[config.mk]
export PLATFORM = ihp-sg13g2
export DESIGN_NAME = press_classifier
export DESIGN_NICKNAME = d
export VERILOG_FILES = /design/src/rtl/clock_pkg.sv /design/src/rtl/sync_debounce.sv /design/src/rtl/press_classifier.sv
export SDC_FILE = /design/constraint.sdc
export NUM_CORES = 1
export LEC_CHECK = 0
export ABC_AREA = 1
export BUFFER_PORTS_ARGS = -buffer_cell sg13g2_buf_2
export CORE_MARGIN = 20
export CORE_UTILIZATION = 30
export CTS_CLUSTER_SIZE = 6
export DETAILED_ROUTE_END_ITERATION = 6
export PLACE_DENSITY = 0.53
export SYNTH_ARGS = -nofsm -noshare
export SYNTH_HDL_FRONTEND = slang
export SYNTH_HIERARCHICAL = 1
export SYNTH_SLANG_ARGS = --single-unit
[constraint.sdc]
create_clock -name clk -period 1.7 [get_ports clk]
set_input_delay 0 -clock clk [delete_from_list [all_inputs] [get_ports clk]]
set_output_delay 0 -clock clk [all_outputs]
set_load 0.03 [all_outputs]
[src/rtl/clock_pkg.sv]
// Shared definitions for the clock/alarm button front-ends: FSM state
// encoding, the system tick rate and default debounce/hold timing.
package clock_pkg;

  localparam int TICK_HZ = 10000;

  // Default timings in ticks of the 10 kHz clock.
  localparam int DEF_DB_TICKS     = 200;    // 20 ms
  localparam int DEF_LONG_TICKS   = 10000;  // 1 s
  localparam int DEF_REPEAT_TICKS = 2000;   // 200 ms
  localparam int DEF_CNT_W        = 14;

  typedef enum logic [1:0] {
    S_IDLE      = 2'd0,
    S_PRESSED   = 2'd1,
    S_LONG_HELD = 2'd2
  } press_state_e;

endpackage

[src/rtl/sync_debounce.sv]
// Two-flop synchronizer followed by a counting debouncer. The level only
// flips once the synchronized input has disagreed with it for DB_TICKS
// consecutive cycles; any shorter excursion is discarded.
module sync_debounce
  import clock_pkg::*;
#(
  parameter int DB_TICKS = DEF_DB_TICKS,
  parameter int CNT_W    = DEF_CNT_W
) (
  input  logic clk,
  input  logic rst,
  input  logic raw,
  output logic level
);

  localparam logic [CNT_W-1:0] DB_LAST = CNT_W'(DB_TICKS - 1);

  logic             s1_q, s2_q;
  logic             level_q, level_d;
  logic [CNT_W-1:0] cnt_q, cnt_d;

  // Debounce counter: clear on agreement, toggle level at the terminal count.
  always_comb begin
    cnt_d   = cnt_q;
    level_d = level_q;
    if (s2_q == level_q) begin
      cnt_d = '0;
    end else if (cnt_q == DB_LAST) begin
      level_d = ~level_q;
      cnt_d   = '0;
    end else begin
      cnt_d = cnt_q + 1'b1;
    end
  end

  // Synchronizer and debounce state registers.
  always_ff @(posedge clk or posedge rst) begin
    if (rst) begin
      s1_q    <= 1'b0;
      s2_q    <= 1'b0;
      level_q <= 1'b0;
      cnt_q   <= '0;
    end else begin
      s1_q    <= raw;
      s2_q    <= s1_q;
      level_q <= level_d;
      cnt_q   <= cnt_d;
    end
  end

  assign level = level_q;

endmodule

[src/rtl/press_classifier.sv]
// INC button front-end: debounces the raw pin, then classifies each press
// as short (released before LONG_TICKS) or long, and auto-repeats while a
// long press is held. All pulse outputs are registered, one cycle wide.
module press_classifier
  import clock_pkg::*;
#(
  parameter int DB_TICKS     = DEF_DB_TICKS,
  parameter int LONG_TICKS   = DEF_LONG_TICKS,
  parameter int REPEAT_TICKS = DEF_REPEAT_TICKS,
  parameter int CNT_W        = DEF_CNT_W
) (
  input  logic clk,
  input  logic rst,
  input  logic btn_in,
  output logic btn_level,
  output logic press_short,
  output logic press_long,
  output logic press_repeat,
  output logic long_active
);

  localparam logic [CNT_W-1:0] LONG_LAST = CNT_W'(LONG_TICKS - 1);
  localparam logic [CNT_W-1:0] REP_LAST  = CNT_W'(REPEAT_TICKS - 1);

  press_state_e     state_q, state_d;
  logic [CNT_W-1:0] hold_q, hold_d;
  logic [CNT_W-1:0] rep_q, rep_d;
  logic             level_prev_q;
  logic             short_q, short_d;
  logic             long_q, long_d;
  logic             repeat_q, repeat_d;
  logic             active_q, active_d;
  logic             rise, fall;

  sync_debounce #(
    .DB_TICKS(DB_TICKS),
    .CNT_W   (CNT_W)
  ) u_db (
    .clk  (clk),
    .rst  (rst),
    .raw  (btn_in),
    .level(btn_level)
  );

  assign rise = btn_level & ~level_prev_q;
  assign fall = ~btn_level & level_prev_q;

  // Next-state logic; a release always wins over a coincident threshold.
  always_comb begin
    state_d  = state_q;
    hold_d   = hold_q;
    rep_d    = rep_q;
    short_d  = 1'b0;
    long_d   = 1'b0;
    repeat_d = 1'b0;
    case (state_q)
      S_IDLE: begin
        hold_d = '0;
        rep_d  = '0;
        if (rise) state_d = S_PRESSED;
      end
      S_PRESSED: begin
        if (fall) begin
          short_d = 1'b1;
          hold_d  = '0;
          state_d = S_IDLE;
        end else if (hold_q == LONG_LAST) begin
          long_d  = 1'b1;
          hold_d  = '0;
          rep_d   = '0;
          state_d = S_LONG_HELD;
        end else begin
          hold_d = hold_q + 1'b1;
        end
      end
      S_LONG_HELD: begin
        if (fall) begin
          rep_d   = '0;
          state_d = S_IDLE;
        end else if (rep_q == REP_LAST) begin
          repeat_d = 1'b1;
          rep_d    = '0;
        end else begin
          rep_d = rep_q + 1'b1;
        end
      end
      default: begin
        hold_d  = '0;
        rep_d   = '0;
        state_d = S_IDLE;
      end
    endcase
    active_d = (state_d == S_LONG_HELD);
  end

  // State, counters, edge-detect history and output registers.
  always_ff @(posedge clk or posedge rst) begin
    if (rst) begin
      state_q      <= S_IDLE;
      hold_q       <= '0;
      rep_q        <= '0;
      level_prev_q <= 1'b0;
      short_q      <= 1'b0;
      long_q       <= 1'b0;
      repeat_q     <= 1'b0;
      active_q     <= 1'b0;
    end else begin
      state_q      <= state_d;
      hold_q       <= hold_d;
      rep_q        <= rep_d;
      level_prev_q <= btn_level;
      short_q      <= short_d;
      long_q       <= long_d;
      repeat_q     <= repeat_d;
      active_q     <= active_d;
    end
  end

  assign press_short  = short_q;
  assign press_long   = long_q;
  assign press_repeat = repeat_q;
  assign long_active  = active_q;

endmodule
==> results.py <==
metrics = {
    "yosys": {
        "ys_ff_latch": 51,
        "yosysWarnings": 4,
        "synth-simple-area-share_pct": 29.6,
        "synth-main-ff-cell": "dfrbpq_1",
        "postSynthCellCount": 298,
        "synth_comb_area_leader": "simple AND/OR/NAND/NOR gates",
        "synth_top_cell_by_area": "dfrbpq_1",
        "seq_area_frac_synth_pct": 55.2,
        "synth_cell_type_count": 25,
        "synth.area.mux_share_pct": 0.401,
        "synth_most_common_cell": "inv_1",
        "synth.avg_cell_area_um2": 15.2,
        "syn_nets": 301,
        "synthTopCellsByCount": "inv_1, dfrbpq_1, nand2_1",
        "synth-compound-area-share_pct": 6.98,
        "yosys.area.top_type_share_pct": 55.2,
        "netlist_area_um2": 4520,
        "synth_xor_area_share_pct": 0.963,
        "synth_area_leaders": "dfrbpq_1, nand2_1, inv_1",
    },
    "sta": {
        "fin_setup_tns_ns": 0,
        "slew_violations": 0,
        "max_freq_mhz": 744,
        "finalSetupViolations": 0,
        "slew_headroom_pct": 90.4,
        "worst_pin_slew_ns": 0.240,
        "setup_slack_ns": 0.356,
        "rsz0062_at_grt": "false",
        "finClkSkew_ns": 0.00982,
        "hold_violations": 0,
        "min_period_ns": 1.34,
        "finalCritPeriodShare_pct": 79.1,
        "fanout_violations": 0,
    },
    "setup_path": {
        "worstPathCellList": "nand3_1 > nor3_2 > nand4_1 > nor3_2 > nand3_1 > nand2b_2 > nor2b_2",
        "crit_fanout": 5,
        "crit_type": "register to register",
        "cp.buffers_inverters": 0,
        "crit_arrival_ns": 1.46,
        "end_kind": "register",
        "path_delay_family": "simple AND/OR/NAND/NOR gates",
        "cp.required_ns": 1.82,
        "start_kind": "register",
        "crit_slowest_cell": "nand4_1",
        "max_stage_delay_ns": 0.22,
    },
    "placed_design": {
        "hpwl_mm": 4.90,
        "io_buffers": 7,
        "dpl.cell_count": 314,
        "place_congestion": 0.459,
        "post-place-ws_ns": 0.375,
    },
    "final_layout": {
        "drive_above_1_share_pct": 9.73,
        "nNetsFinal": 329,
        "utilization_pct": 33.5,
        "antenna_cells": 0,
        "instances_no_fill": 329,
        "syn_to_final_growth_pct": 6.34,
    },
    "global_routing": {
        "grt_usage_pct": 3.63,
        "antenna_found_initial": 0,
        "grt_max_degree": 9,
        "grt_first_pass_wirelength_mm": 11.0,
        "grt_overflow": 0,
        "grt_pass1_vias": 1970,
    },
    "routing": {
        "metal4_length_um": 40,
        "drt-metal2-wl_mm": 3.40,
        "drtIter0Drc": 113,
        "ant_nets": 0,
        "vias": 1908,
        "drt-pass1-iter-count": 4,
        "wire_per_inst_um": 19.8,
        "drt_wl_total_mm": 6.52,
        "viasPerCell": 5.80,
        "route.detailed.drc": 0,
        "dr_wl_metal3_mm": 3.08,
    },
    "run": {
        "drv_cap": 0,
    },
    "clock_tree": {
        "cts_tree": "done",
        "numCtsBuffers": 9,
        "path_clk_slew_ns": 0.05,
        "postCtsSetupBuffers": 0,
        "cts_sinks": 51,
        "root_buffer": "buf_4",
        "clockBufferDepth": 2,
        "h-tree-depth": 3,
        "clkLatencyLatePin_ns": 0.24,
    },
    "power": {
        "p_int_w": 0.00183,
        "power.switching_w": 0.000296,
        "ir_worst_vdd_v": 0.00497,
        "seq_power_share_pct": 76.2,
        "swShare_pct": 13.9,
        "p_leak_nw": 604,
        "p_clk_share_pct": 22.4,
        "powerDensity_nw_per_um2": 443,
        "pwr-share-comb_pct": 1.4,
    },
    "floorplanning": {
        "die_x_um": 163,
        "die_h_um": 163,
        "num_rows": 31,
        "taps": 0,
        "num_io_pins": 8,
        "core_um2": 14300,
        "die_area_um2": 26500,
        "start_util_pct": 31.5,
    },
    "min_path": {
        "hold_class": "input pin to async pin",
    },
    "outcome": {
        "outcome": "finished clean",
    },
}
[sequential cells by signal, indices dropped and copies added (netlist names)]
| name | flops |
|---|---|
| hold_q | 14 |
| level_prev_q | 1 |
| long_active | 1 |
| press_long | 1 |
| press_repeat | 1 |
| press_short | 1 |
| rep_q | 14 |
| state_q | 1 |
| u_db/cnt_q | 14 |
| u_db/level | 1 |
| u_db/s1_q | 1 |
| u_db/s2_q | 1 |
[stage by stage]
step | hold WS (ns) | cell area [um2] | total power [W]
3_3_place_gp | 0.0927 | 4640 | 0.00168
3_5_place_dp | 0.0926 | 4640 | 0.00168
2_1_floorplan | 0.0322 | 4520 | 0.00166
4_1_cts | 0.0361 | 4810 | 0.00214
5_1_grt | 0.0529 | 4810 | 0.00219
6_report | 0.0397 | 4810 | 0.00213
[worst paths after layout]
check / startpoint / to / slack (ns) / depth (start not counted)
hold / removal: rst / hold_q[2] / 0.04 / 2
min in group clk: u_db/s1_q / u_db/s2_q / 0.20 / 0
setup / recovery: u_db/cnt_q[0] / u_db/cnt_q[13] / 0.36 / 7
setup reg to reg: u_db/cnt_q[0] / u_db/cnt_q[13] / 0.36 / 7
hold reg to reg: u_db/s1_q / u_db/s2_q / 0.20 / 0
max in group asynchronous: rst / hold_q[1] / 1.17 / 4
[layer usage]
layer	track usage (%)	part of all wire, %	up-vias
Metal1	-	-	1052
Metal2	8.51	52	844
Metal5	0	0	-
Metal3	6.24	47	12
Metal4	0	0.61	0
[cells in the final DEF, fill, tap and decap left out]
master,count
a21o_1,1
a21oi_1,12
a22oi_1,2
and2_1,2
buf_1,10
buf_2,7
buf_4,9
dfrbpq_1,51
dlygate4sd3_1,1
inv_1,57
mux2_1,1
nand2_1,47
nand2_2,5
nand2b_1,4
nand2b_2,1
nand3_1,19
nand3b_1,2
nand4_1,4
nor2_1,38
nor2_2,5
nor2b_1,4
nor2b_2,1
nor3_1,15
nor3_2,4
nor4_1,5
o21ai_1,19
xnor2_1,2
xor2_1,1
[power groups by stage]
stage           logic, W  registers (W)  clock network, W
2_1_floorplan  0.0000176        0.00165                 0
3_3_place_gp   0.0000293        0.00165                 0
3_5_place_dp   0.0000289        0.00165                 0
4_1_cts        0.0000307        0.00162          0.000492
5_1_grt        0.0000341        0.00162          0.000532
6_report       0.0000296        0.00162          0.000477
[cells by family (layout without fill, tap and decap cells)]
family	after synthesis	in the layout
mux	1	1
compound gates	34	34
buf+inv	53	84
xor+xnor	3	3
flops	51	51
simple gates	156	156
[what timing repair did]
item | CTS | global route
gates resized for setup | 0 | 0
hold buffers | 1 | 0
endpoints found under the hold margin | 1 | 0
[final cells by class]
class,instances,area (um2)
Multi-Input combinational cell,194,1720
Clock inverter,5,27.2
Inverter,52,283
Clock buffer,9,131
Sequential cell,51,2500
Fill cell,972,9530
Timing Repair Buffer,18,152
(Power assumes the default switching activity.)
